**src/rtl/pending_req_arbiter.sv**
```systemverilog
// Pending-request arbiter: 16 sticky request bits, one-hot grant held until ack.
// Define ARB_ROUND_ROBIN_EN for round-robin selection; default is fixed priority (bit 0 wins).
module pending_req_arbiter (
  input  logic        clk,
  input  logic        rst,
  input  logic [0:15] req_i,
  input  logic [0:15] en_i,
  input  logic        gnt_ack_i,
  output logic        gnt_valid_o,
  output logic [0:15] gnt_o,
  output logic [0:15] pend_o,
  output logic        ovf_o
);

  typedef enum logic {IDLE, GRANT} state_t;

  state_t      state;
  logic [0:15] pend;
  logic [0:15] elig;
  logic [0:15] clr_mask;
  logic [0:15] sel_oh;
  logic        sel_any;
  logic        ack_acc;

  assign ack_acc  = gnt_valid_o & gnt_ack_i;
  assign clr_mask = ack_acc ? gnt_o : '0;
  assign elig     = pend & en_i;
  assign pend_o   = pend;

`ifdef ARB_ROUND_ROBIN_EN
  logic [0:3] ptr;
  logic [0:3] sel_idx;
  logic [0:3] gnt_idx;

  // Scan from ptr upward; 4-bit index arithmetic wraps 15 -> 0.
  always_comb begin
    sel_oh  = '0;
    sel_idx = '0;
    sel_any = 1'b0;
    for (int i = 0; i < 16; i++) begin
      if (!sel_any && elig[ptr + 4'(i)]) begin
        sel_any              = 1'b1;
        sel_idx              = ptr + 4'(i);
        sel_oh[ptr + 4'(i)]  = 1'b1;
      end
    end
  end
`else
  always_comb begin
    sel_oh  = '0;
    sel_any = 1'b0;
    for (int i = 0; i < 16; i++) begin
      if (!sel_any && elig[i]) begin
        sel_any   = 1'b1;
        sel_oh[i] = 1'b1;
      end
    end
  end
`endif

  always_ff @(posedge clk) begin
    if (rst) begin
      state       <= IDLE;
      pend        <= '0;
      gnt_o       <= '0;
      gnt_valid_o <= 1'b0;
      ovf_o       <= 1'b0;
`ifdef ARB_ROUND_ROBIN_EN
      ptr         <= '0;
      gnt_idx     <= '0;
`endif
    end else begin
      // A new event on the bit being acked survives the clear.
      pend <= (pend & ~clr_mask) | req_i;
      if (|(req_i & pend & ~clr_mask))
        ovf_o <= 1'b1;
      case (state)
        IDLE: begin
          if (sel_any) begin
            gnt_o       <= sel_oh;
            gnt_valid_o <= 1'b1;
            state       <= GRANT;
`ifdef ARB_ROUND_ROBIN_EN
            gnt_idx     <= sel_idx;
`endif
          end
        end
        GRANT: begin
          if (gnt_ack_i) begin
            gnt_o       <= '0;
            gnt_valid_o <= 1'b0;
            state       <= IDLE;
`ifdef ARB_ROUND_ROBIN_EN
            ptr         <= gnt_idx + 4'd1;
`endif
          end
        end
        default: state <= IDLE;
      endcase
    end
  end

endmodule

```
**config.mk**
```make
export PLATFORM = asap7
export DESIGN_NAME = pending_req_arbiter
export DESIGN_NICKNAME = d
export VERILOG_FILES = /design/src/rtl/pending_req_arbiter.sv
export SDC_FILE = /design/constraint.sdc
export NUM_CORES = 1
export LEC_CHECK = 0
export BUFFER_PORTS_ARGS = -buffer_cell BUFx2_ASAP7_75t_R
export CORE_AREA = 3 3 14 14.2
export CORNER = WC
export CTS_CLUSTER_SIZE = 16
export DETAILED_ROUTE_END_ITERATION = 10
export DIE_AREA = 0 0 17 17.2
export MAX_ROUTING_LAYER = M5
export PLACE_DENSITY = 0.54
export SETUP_SLACK_MARGIN = 20.0
export SYNTH_ARGS = -nofsm -noshare
export SYNTH_HDL_FRONTEND = slang
export SYNTH_SLANG_ARGS = --single-unit
export TNS_END_PERCENT = 20
```
**constraint.sdc**
```tcl
# times in ps, capacitances in fF
create_clock -name clk -period 430 [get_ports clk]
set_input_delay 43 -clock clk [delete_from_list [all_inputs] [get_ports clk]]
set_output_delay 43 -clock clk [all_outputs]
set_load 5 [all_outputs]
```
==> Yosys cells after proc, flatten, opt, wreduce, memory -nomap -nowiden <==
Cells that the tools add are included.
{ "word_totals": {"register_bits": 35, "latch_bits": 0, "mem_bits_rw": 0, "mem_bits_ro": 0, "in_bits": 35, "output_inout_bits": 34, "elab_cells": 88, "mem_count": 0} }
{ "op_classes": {"add_sub_neg": 0, "mul": 0, "div": 0, "n_lt_le_gt_ge": 0, "eq_ne": 2, "n_shift": 0, "n_mux": 41, "bitwise_logic": 8, "reduce_logical": 32} }
{ "ops": {"columns": ["operator", "count"], "rows": [
  ["AND 16 bit", 4],
  ["two-way mux 16 bit", 3],
  ["two-way mux 1 bit", 35],
  ["one-hot mux 16 bit (2 select lines)", 1],
  ["inverter 16 bit", 1],
  ["bitwise OR 16 bit", 1],
  ["OR reduction 16 bit", 1],
  ["logical AND 1 bit", 15],
  ["logical NOT 1 bit", 15],
  ["!= test 2 bit (second input constant)", 2],
  ["one-hot mux 1 bit (2 select lines)", 2],
  ["AND reduction 2 bit", 1],
  ["AND 1 bit", 1],
  ["inverter 1 bit", 1]
]} }

==> Depth between registers and ports, before layout <==
Gate-level depths: netlist of the first run.
{ "depth": {"word_depth": 49, "ltp_mapped": 8} }

==> Least setup slack after synthesis of the first run <==
OpenSTA, ideal clock, no wires.
{ "synth_timing": {"kind": "flip-flop to flip-flop", "startpoint": "register pend, in the netlist pend_o[9]", "endpoint": "register gnt_o[3] in the netlist's numbering", "t_arrival_ps": 368.4, "path_slack_ps": 34.1, "stages_incl_launch_ff": 8, "path_cell_list": "DFFHQNx1 -> INVx2 -> AO222x2 -> NOR3x2 -> AO21x1 -> BUFx6f -> AO32x1 -> BUFx2"} }
{ "synth_via": {"elab_chain_len": 23} }
{ "synth_rtl": {"columns": ["element", "line_no", "text"], "rows": [
  ["start, declared", "18", "logic [0:15] pend;"],
  ["start signal, assigned", "74", "pend <= (pend & ~clr_mask) | req_i;"],
  ["AND 16 bit *", "27", "assign elig = pend & en_i;"],
  ["logical AND 1 bit *", "53", "if (!sel_any && elig[i]) begin"],
  ["two-way mux 1 bit *", "53", null],
  ["logical NOT 1 bit", "53", null],
  ["logical AND 1 bit", "53", null],
  ["two-way mux 1 bit *", "53", null],
  ["logical NOT 1 bit", "53", null],
  ["logical AND 1 bit", "53", null],
  ["[7 not listed]", null, null],
  ["logical NOT 1 bit", "53", null],
  ["logical AND 1 bit", "53", null],
  ["two-way mux 1 bit *", "53", null],
  ["logical NOT 1 bit", "53", null],
  ["logical AND 1 bit", "53", null],
  ["two-way mux 1 bit *", "53", null],
  ["!= test 2 bit (no source line) *", null, null],
  ["AND reduction 2 bit (no source line) *", null, null],
  ["end signal, assigned", "80", "gnt_o <= sel_oh;"],
  ["end, declared", "10", "output logic [0:15] gnt_o,"]
]} }
Mark *: on every way between the ends. The rest lies on a longest branch, timed or not.
A chain may end at the register's enable or synchronous reset.

==> Worst setup path in the final report of the first run <==
{ "layout_timing": {"startpoint": "register gnt_valid_o", "endpoint": "register ovf_o"} }
{ "layout_via": {"elab_chain_len": 5} }
{ "layout_rtl": {"columns": ["element", "line_no", "text"], "rows": [
  ["start, declared", "9", "output logic gnt_valid_o,"],
  ["start signal, assigned", "66", "gnt_valid_o <= 1'b0;"],
  ["start signal, assigned", "81", "gnt_valid_o <= 1'b1;"],
  ["start signal, assigned", "91", "gnt_valid_o <= 1'b0;"],
  ["AND 1 bit", "25", "assign ack_acc = gnt_valid_o & gnt_ack_i;"],
  ["two-way mux 16 bit", "26", "assign clr_mask = ack_acc ? gnt_o : '0;"],
  ["inverter 16 bit", "75", "if (|(req_i & pend & ~clr_mask))"],
  ["AND 16 bit", "75", null],
  ["OR reduction 16 bit", "75", null],
  ["end signal, assigned", "67", "ovf_o <= 1'b0;"],
  ["end signal, assigned", "76", "ovf_o <= 1'b1;"],
  ["end, declared", "12", "output logic ovf_o"]
]} }
Every way passes these cells.

==> out/qor.csv, run 1 <==
metric,value,unit
p_int,0.0001289,W
numCtsBuffers,5,
power_density,5107,nW/µm²
vias,2619,
wl_per_cell,2.627,µm
hpwl,843.3,µm
critPathMaxStageDelay,138,ps
grt_pass1_wl,1442,µm
antenna_cells,0,
grt_start_max_net_pins,30,
clockBufferDepth,2,
fin_setup_tns,0,ps
drc,0,
finalSetupViolations,0,
cp_cell_sequence,INVx2 > NAND2x1 > OA211x2 > OR5x1 > OA31x2,
syn2layout_area_growth,25.97,%
critPathSlowestCell,DFFHQNx1,
worst-setup-path-type,reg -> reg,
required,507,ps
wl_m2,409,µm
row_count,40,
clk_latency,80,ps
hold_path.class,in -> reg,
synth_nets,271,
rsz0062_at_grt,true,
crit_fanout,12,
avgViaCountPerCell,6.733,
path_clk_slew,33,ps
syn_area_per_cell,0.1239,µm²
synth_seq_area_share,0.3490,
p_sw_frac,0.3128,
gp_congestion,0.6260,
fill_cells,604,
firstDrtPassIters,4,
overflow,0,
cts_tree,built,
p_leak,417.2,nW
drt_iter0_markers,55,
cts_setup_buffers,0,
peakVddDrop,2.282,mV
drive_above_1_share,0.5210,
dieWidth,17,µm
core_area,118.4,µm²
hold_viol,0,
clockPowerShare,0.283,
ys_seq_elements,35,
ys.flop_type,DFFHQNx1,
yosysTopAreaCellShare,0.3490,
die_h,17.20,µm
yosys.area.top_type,DFFHQNx1,
pin_count,69,
wl_m3,418,µm
start_util,0.2470,
synth_cell_types,33,
slew_viol_final,0,
htree_levels,2,
crit_arrival,478,ps
maxSlewHeadroom,0.5269,
period_needed,401.0,ps
clock_sinks,35,
p_switching,0.00005885,W
die-area,292.4,µm²
synthesis.area,29.25,µm²
crit_path_start_kind,flop,
wl_m4,146,µm
wl,1022,µm
grt_usage,0.05277,
antenna_left,0,
worst_pin_slew,151.4,ps
maxCapViolCount,0,
comb_power_share,0.276,
numPortBuffers,68,
endpoint_kind,flop,
yosys-top-cells-area,"DFFHQNx1 35%, AND2x2 5.1%, AO21x1 5.1%, INVx1 5.1%, OA21x2 4.9%",
pwr-share-seq,0.441,
synth_cells,236,
outcome,"finished, final reports clean",
ys_warn_count,1,
grt_pass1_vias,2372,
async_reset_ff_frac,0,
period_share,0.9327,
p_total,0.0001881,W
fmax,2.494,GHz
fin_worst_skew,4.255,ps
cts-root-buf,BUFx4,
nets,343,
==> flip-flops by register name, summed over array words and instances (netlist names) <==
register	count
state	1
ovf_o	1
pend_o	16
gnt_valid_o	1
gnt_o	16
==> stage by stage <==
| stage | hold WS [ps] | area (µm²) | setup slack, ps | util | cells |
|---|---|---|---|---|---|
| after global placement | 83.56 | 35.53 | 27.51 | 0.3001 | 375 |
| final | 3.029 | 36.84 | 28.96 | 0.3112 | 389 |
| after global routing | 1.879 | 36.84 | 15.34 | 0.3112 | 389 |
| after detailed placement | 83.64 | 35.53 | 25.82 | 0.3001 | 375 |
| after floorplan | 46.53 | 29.25 | 34.08 | - | 236 |
| after CTS | 1.627 | 36.83 | 20.61 | 0.3111 | 389 |
==> synthesized netlist by cell type, types with 8 or more instances <==
master and n:
OA21x2 14, AND2x2 17, AND4x1 8, DFFHQNx1 35
NAND2x1 8, OR3x1 10, AO32x1 9, AO21x1 17
INVx2 14, AO33x2 8, INVx1 34
==> cells by family (layout without fill, tap and decap cells) <==
| logic type | after synthesis | count (layout) | share of synthesized area |
|---|---|---|---|
| compound gates | 75 | 75 | 0.3151 |
| simple gates | 63 | 63 | 0.2074 |
| buf+inv | 63 | 136 | 0.1286 |
| flops | 35 | 35 | 0.3490 |
==> cells in the final DEF (no fill, tap or decap), drive strengths merged <==
cell	count
NOR3	1
OR5	2
NAND2	8
OA31	3
AOI221	2
OR4	2
AO32	9
BUF	87
NOR2	7
OA21	14
AOI211	1
DFFHQN	35
AND5	3
AO33	8
AND2	17
OA211	7
OA222	2
AND3	3
OAI21	1
AO222	4
OR3	10
AO22	1
AOI21	5
AO21	17
INV	49
AOI22	1
AND4	10
==> power groups by stage <==
stage	registers [W]	clock network [W]	logic, W
after floorplan	0.0000846	0	0.0000381
after global placement	0.0000856	0	0.0000514
after detailed placement	0.0000856	0	0.0000513
after CTS	0.0000829	0.0000539	0.0000522
after global routing	0.0000831	0.0000566	0.0000545
final	0.0000829	0.0000533	0.0000519
==> layer usage <==
metal	up-vias	GRT usage	share of wire
M7	-	-	0
M6	0	-	0
M5	0	0.01257	0.047
M4	44	0.02927	0.14
M3	205	0.06762	0.41
M2	1378	0.09124	0.40
M1	992	-	-
==> layout make-up <==
| cell class | instances | area [µm²] | area share |
|---|---|---|---|
| clock buffers | 8 | 0.8602 | 0.02335 |
| inverters | 49 | 2.377 | 0.06450 |
| repair buffers | 79 | 5.774 | 0.1567 |
| well taps | 80 | 2.333 | 0.06332 |
| flip-flops and latches | 35 | 10.21 | 0.2770 |
| multi-input cells | 138 | 15.29 | 0.4151 |
==> critical path, delay by kind of cell, from the launching register on <==
kind / cells / cell delay (ps)
AO/OA/AOI/OAI: 2 / 103
AND/OR/NAND/NOR: 2 / 121
flip-flops: 1 / 138
buffers and inverters: 1 / 35
==> path summary, 6_finish.rpt <==
| path | start | to | slack, ps | cells after the start |
|---|---|---|---|---|
| setup / recovery | gnt_valid_o | ovf_o | 29 | 5 |
| hold / removal | gnt_ack_i | state | 3 | 2 |
| setup reg to reg | gnt_valid_o | ovf_o | 29 | 5 |
| hold reg to reg | gnt_o[0] | gnt_o[0] | 105 | 2 |
==> repair_timing <==
item	in CTS	in global routing
endpoints found under the hold margin	6	0
gates resized for setup	0	1
hold buffers	6	0
setup endpoints to repair	0	10
Note: power is estimated with default switching activity, not from simulation.
==> inputs of run 2 (changes only) <==
--- a/config.mk
+++ b/config.mk
@@ -11,6 +11,7 @@
 export CTS_CLUSTER_SIZE = 16
 export DETAILED_ROUTE_END_ITERATION = 10
 export DIE_AREA = 0 0 17 17.2
+export GPL_TIMING_DRIVEN = 0
 export MAX_ROUTING_LAYER = M5
 export PLACE_DENSITY = 0.54
 export SETUP_SLACK_MARGIN = 20.0
==> out/qor.csv, run 2 (synthesis results as in run 1) <==
metric,value,unit,change
crit_fanout,10,,was 12
clockBufferDepth,2,,unchanged
grt_start_max_net_pins,11,,was 30
most-common-layout-cells,"91 x BUFx2, 35 x DFFHQNx1, 34 x INVx1, 17 x AO21x1, 17 x AND2x2",,"was 80 x BUFx2, 35 x DFFHQNx1, 34 x INVx1, 17 x AND2x2, 16 x AO21x1"
grt_usage,0.05288,,was 0.05277
outcome,"finished, final reports clean",,unchanged
crit_arrival,457,ps,was 478 ps
gp_congestion,0.5981,,was 0.6260
antenna_cells,0,,unchanged
rsz0062_at_grt,false,,was true
numPortBuffers,67,,was 68
wl_m3,411,µm,was 418 µm
drc,0,,unchanged
cts_resized,0,,unchanged
numCtsBuffers,5,,unchanged
pin_count,69,,unchanged
final_common_cell,BUFx2,,unchanged
drive_above_1_share,0.5415,,was 0.5210
syn2layout_area_growth,30.66,%,was 25.97%
p_leak,448.7,nW,was 417.2 nW
maxCapViolCount,0,,unchanged
slew_viol_final,0,,unchanged
maxSlewHeadroom,0.6554,,was 0.5269
startpoint,pend_o[9],,was gnt_valid_o
wl_m2,440,µm,was 409 µm
hpwl,832.6,µm,was 843.3 µm
nets,361,,was 343
hold_start,gnt_ack_i,,unchanged
multi_input_area,15.28,µm²,was 15.29 µm²
timing.rr.start,pend_o[9],,was gnt_valid_o
die-area,292.4,µm²,unchanged
period_share,0.9180,,was 0.9327
dieWidth,17,µm,unchanged
finalSetupViolations,0,,unchanged
row_count,40,,unchanged
grt_pass1_wl,1451,µm,was 1442 µm
htree_levels,2,,unchanged
period_needed,394.7,ps,was 401.0 ps
peakVddDrop,2.252,mV,was 2.282 mV
die_h,17.20,µm,unchanged
fill_cells,599,,was 604
worst_pin_slew,110.3,ps,was 151.4 ps
start_util,0.2470,,unchanged
wl_per_cell,2.551,µm,was 2.627 µm
firstDrtPassIters,4,,unchanged
wl_m4,140,µm,was 146 µm
required,492,ps,was 507 ps
crit_path_start_kind,flop,,unchanged
worst-setup-path-type,reg -> reg,,unchanged
vias,2659,,"was 2,619"
grt_pass1_vias,2357,,"was 2,372"
clock_sinks,35,,unchanged
seq_area,10.21,µm²,unchanged
overflow,0,,unchanged
core_area,118.4,µm²,unchanged
drt_iter0_markers,91,,was 55
whs,2.439,ps,was 3.029 ps
hold_path.class,in -> reg,,unchanged
hold_viol,0,,unchanged
cts-root-buf,BUFx4,,unchanged
cts_tree,built,,unchanged
antenna_left,0,,unchanged
power_density,4745,nW/µm²,was 5107 nW/µm²
fin_setup_tns,0,ps,unchanged
fmax,2.533,GHz,was 2.494 GHz
fin_worst_skew,4.679,ps,was 4.255 ps
clk_latency,79,ps,was 80 ps
wl,1033,µm,was 1022 µm
avgViaCountPerCell,6.565,,was 6.733
path_clk_slew,32,ps,was 33 ps
endpoint_kind,flop,,unchanged
run 2: changes by cell type in the layout (fill, tap and decap cells not counted), sizes merged:
cell  before  now
BUF       87  103
run 2: final cells by class:
class                   count  share of cell area
repair buffers             83              0.1583
well taps                  80             0.06105
plain buffers              14             0.03625
flip-flops and latches     35              0.2671
multi-input cells         138              0.3998
inverters                  49             0.06219
clock buffers               6             0.01526
run 2: critical path: stages, from the launching register on:
cell,delay (ps)
DFFHQNx1,88
INVx2,23
AO222x2,82
NOR3x2,30
AO21x1,48
BUFx6f,39
AO32x1,38
BUFx3,26
run 2: per-layer routing:
layer | global-route usage | up-vias | part of all wire
M6 | - | 0 | 0
M5 | 0.01043 | 0 | 0.040
M7 | - | - | 0
M2 | 0.09397 | 1405 | 0.43
M4 | 0.02833 | 39 | 0.14
M3 | 0.06802 | 189 | 0.40
M1 | - | 1026 | -
run 2: repair_timing:
item,4_1_cts,5_1_grt
endpoints found under the setup margin,0,5
hold buffers,8,0
setup buffers,0,8
endpoints found under the hold margin,7,0
run 2: final timing paths:
check | to | slack (ps) | cells after the start
worst max-delay path | gnt_o[2] | 35 | 7
worst min-delay path | state | 2 | 2
worst max register to register | gnt_o[2] | 35 | 7
worst min register to register | pend_o[14] | 112 | 2
run 2: stage by stage:
step / cells / instance area (µm²) / setup slack (ps) / util / power [W]
4_1_cts: 397 / 37.63 / 21.03 / 0.3179 / 0.0001805
6_report: 405 / 38.21 / 35.27 / 0.3228 / 0.0001813
2_1_floorplan: 236 / 29.25 / 34.08 / - / 0.0001227
3_3_place_gp: 383 / 36.46 / 20.61 / 0.3080 / 0.0001387
3_5_place_dp: 383 / 36.46 / 21.41 / 0.3080 / 0.0001387
5_1_grt: 405 / 38.21 / 22.58 / 0.3228 / 0.0001877
run 2: power by group:
group | switching, W | internal (W) | total [W]
Sequential | 0.00000272 | 0.0000794 | 0.0000822
Clock | 0.0000245 | 0.0000182 | 0.0000427
Combinational | 0.0000311 | 0.0000250 | 0.0000564
==> inputs of run 3 (changes only) <==
--- a/config.mk
+++ b/config.mk
@@ -14,6 +14,7 @@
 export GPL_TIMING_DRIVEN = 0
 export MAX_ROUTING_LAYER = M5
 export PLACE_DENSITY = 0.54
+export RECOVER_POWER = 50
 export SETUP_SLACK_MARGIN = 20.0
 export SYNTH_ARGS = -nofsm -noshare
 export SYNTH_HDL_FRONTEND = slang
==> out/qor.csv, run 3 (synthesis results as in run 1) <==
metric,value,unit,change
syn2layout_area_growth,30.16,%,was 30.66%
dp.cells,383,,unchanged
critPathMaxStageDelay,84,ps,was 88 ps
grt_usage,0.05288,,unchanged
drc,0,,unchanged
path_clk_slew,32,ps,about the same
wl_m2,440,µm,unchanged
worst_pin_slew,110.7,ps,was 110.3 ps
cts-root-buf,BUFx4,,unchanged
rsz0062_at_grt,false,,unchanged
slew_viol_final,0,,unchanged
seq_area,10.21,µm²,unchanged
drt_iter0_markers,91,,unchanged
cp_cell_sequence,INVx1 > AO222x2 > NOR3x2 > AO21x1 > BUFx6f > AO32x1 > BUFx3,,was INVx2 > AO222x2 > NOR3x2 > AO21x1 > BUFx6f > AO32x1 > BUFx3
crit_end,gnt_o[2],,unchanged
crit_arrival,461,ps,was 457 ps
pin_count,69,,unchanged
grt_pass1_vias,2357,,unchanged
cts_tree,built,,unchanged
period_needed,398.2,ps,was 394.7 ps
die-area,292.4,µm²,unchanged
die_h,17.20,µm,unchanged
worst-setup-path-type,reg -> reg,,unchanged
instances_no_fill,405,,unchanged
grt_start_max_net_pins,11,,unchanged
r2r_slack,32,ps,was 35 ps
fin_setup_tns,0,ps,unchanged
maxSlewHeadroom,0.6539,,was 0.6554
numCtsBuffers,5,,unchanged
hpwl,832.6,µm,unchanged
clock_sinks,35,,unchanged
required,492,ps,about the same
nets,361,,unchanged
grt_pass1_wl,1451,µm,unchanged
timing.rr.end,gnt_o[2],,unchanged
peakVddDrop,2.251,mV,was 2.252 mV
fin_worst_skew,4.679,ps,about the same
multi_input_area,15.28,µm²,unchanged
fmax,2.511,GHz,was 2.533 GHz
avgViaCountPerCell,6.565,,unchanged
core_area,118.4,µm²,unchanged
vias,2659,,unchanged
clk_latency,79,ps,about the same
overflow,0,,unchanged
period_share,0.9262,,was 0.9180
final_common_cell,BUFx2,,unchanged
final_util,0.3216,,was 0.3228
whs,2.638,ps,was 2.439 ps
critPathSlowestCell,AO222x2,,was DFFHQNx1
startpoint,pend_o[9],,unchanged
outcome,"finished, final reports clean",,unchanged
clockBufferDepth,2,,unchanged
endpoint_kind,flop,,unchanged
most-common-layout-cells,"92 x BUFx2, 41 x INVx1, 35 x DFFHQNx1, 17 x AO21x1, 17 x AND2x2",,"was 91 x BUFx2, 35 x DFFHQNx1, 34 x INVx1, 17 x AO21x1, 17 x AND2x2"
dieWidth,17,µm,unchanged
hold_path.class,in -> reg,,unchanged
power_density,4752,nW/µm²,was 4745 nW/µm²
p_leak,444.4,nW,was 448.7 nW
wl_m4,140,µm,unchanged
finalSetupViolations,0,,unchanged
start_util,0.2470,,unchanged
wl_m3,411,µm,unchanged
drive_above_1_share,0.5200,,was 0.5415
fill_cells,603,,was 599
numPortBuffers,67,,unchanged
crit_fanout,10,,unchanged
hold_viol,0,,unchanged
cts_resized,0,,unchanged
antenna_left,0,,unchanged
row_count,40,,unchanged
p_total,0.0001809,W,was 0.0001813 W
rr_worst_depth,7,,unchanged
maxUsedRoutingLayer,M5,,unchanged
wl_per_cell,2.551,µm,unchanged
wl,1033,µm,unchanged
maxCapViolCount,0,,unchanged
firstDrtPassIters,4,,unchanged
hold_depth,2,,unchanged
timing.rr.start,pend_o[9],,unchanged
htree_levels,2,,unchanged
gp_congestion,0.5981,,unchanged
antenna_cells,0,,unchanged
crit_path_start_kind,flop,,unchanged
-- run 3: layer usage --
| layer | up-vias | track usage |
|---|---|---|
| M5 | 0 | 0.01043 |
| M2 | 1403 | 0.09397 |
| M3 | 191 | 0.06802 |
| M1 | 1026 | - |
| M6 | 0 | - |
| M4 | 39 | 0.02833 |
| M7 | - | - |
-- run 3: where the power goes --
part	internal (W)	total (W)	leakage, nW	switching, W
Combinational	0.0000248	0.0000562	338	0.0000311
Clock	0.0000182	0.0000427	9.19	0.0000245
Sequential	0.0000794	0.0000820	97.6	0.00000248
Total	0.000122	0.000181	444	0.0000580
-- run 3: worst min path at each step --
stage	startpoint	end	slack, ps
floorplan	gnt_ack_i	state	47
global placement	rst	pend_o[0]	80
detailed placement	rst	pend_o[0]	81
CTS	gnt_ack_i	state	2
global route	gnt_ack_i	state	2
finish	gnt_ack_i	state	3
-- run 3: final cells by class --
cell class                      count  share of cell area
Buffer                             14             0.03524
Multi-Input combinational cell    138              0.4014
Tap cell                           80             0.06128
Sequential cell                    35              0.2681
Timing Repair Buffer               83              0.1589
Clock buffer                        6             0.01532
Inverter                           49             0.05975
-- run 3: critical path, delay by kind of cell (launching register included) --
kind / cells / cell delay, ps
buffers and inverters: 3 / 95
flip-flops: 1 / 83
AO/OA/AOI/OAI: 3 / 170
AND/OR/NAND/NOR: 1 / 30
-- run 3: metrics by stage --
stage          setup WS [ps]  instance area (µm²)
2_1_floorplan          34.08                29.25
5_1_grt                19.34                38.07
3_3_place_gp           20.61                36.46
6_report               31.75                38.07
4_1_cts                21.03                37.63
3_5_place_dp           21.41                36.46
-- run 3: what timing repair did --
item,CTS,global route
setup buffers,0,8
hold buffers,8,0
endpoints found under the setup margin,0,5
endpoints found under the hold margin,7,0
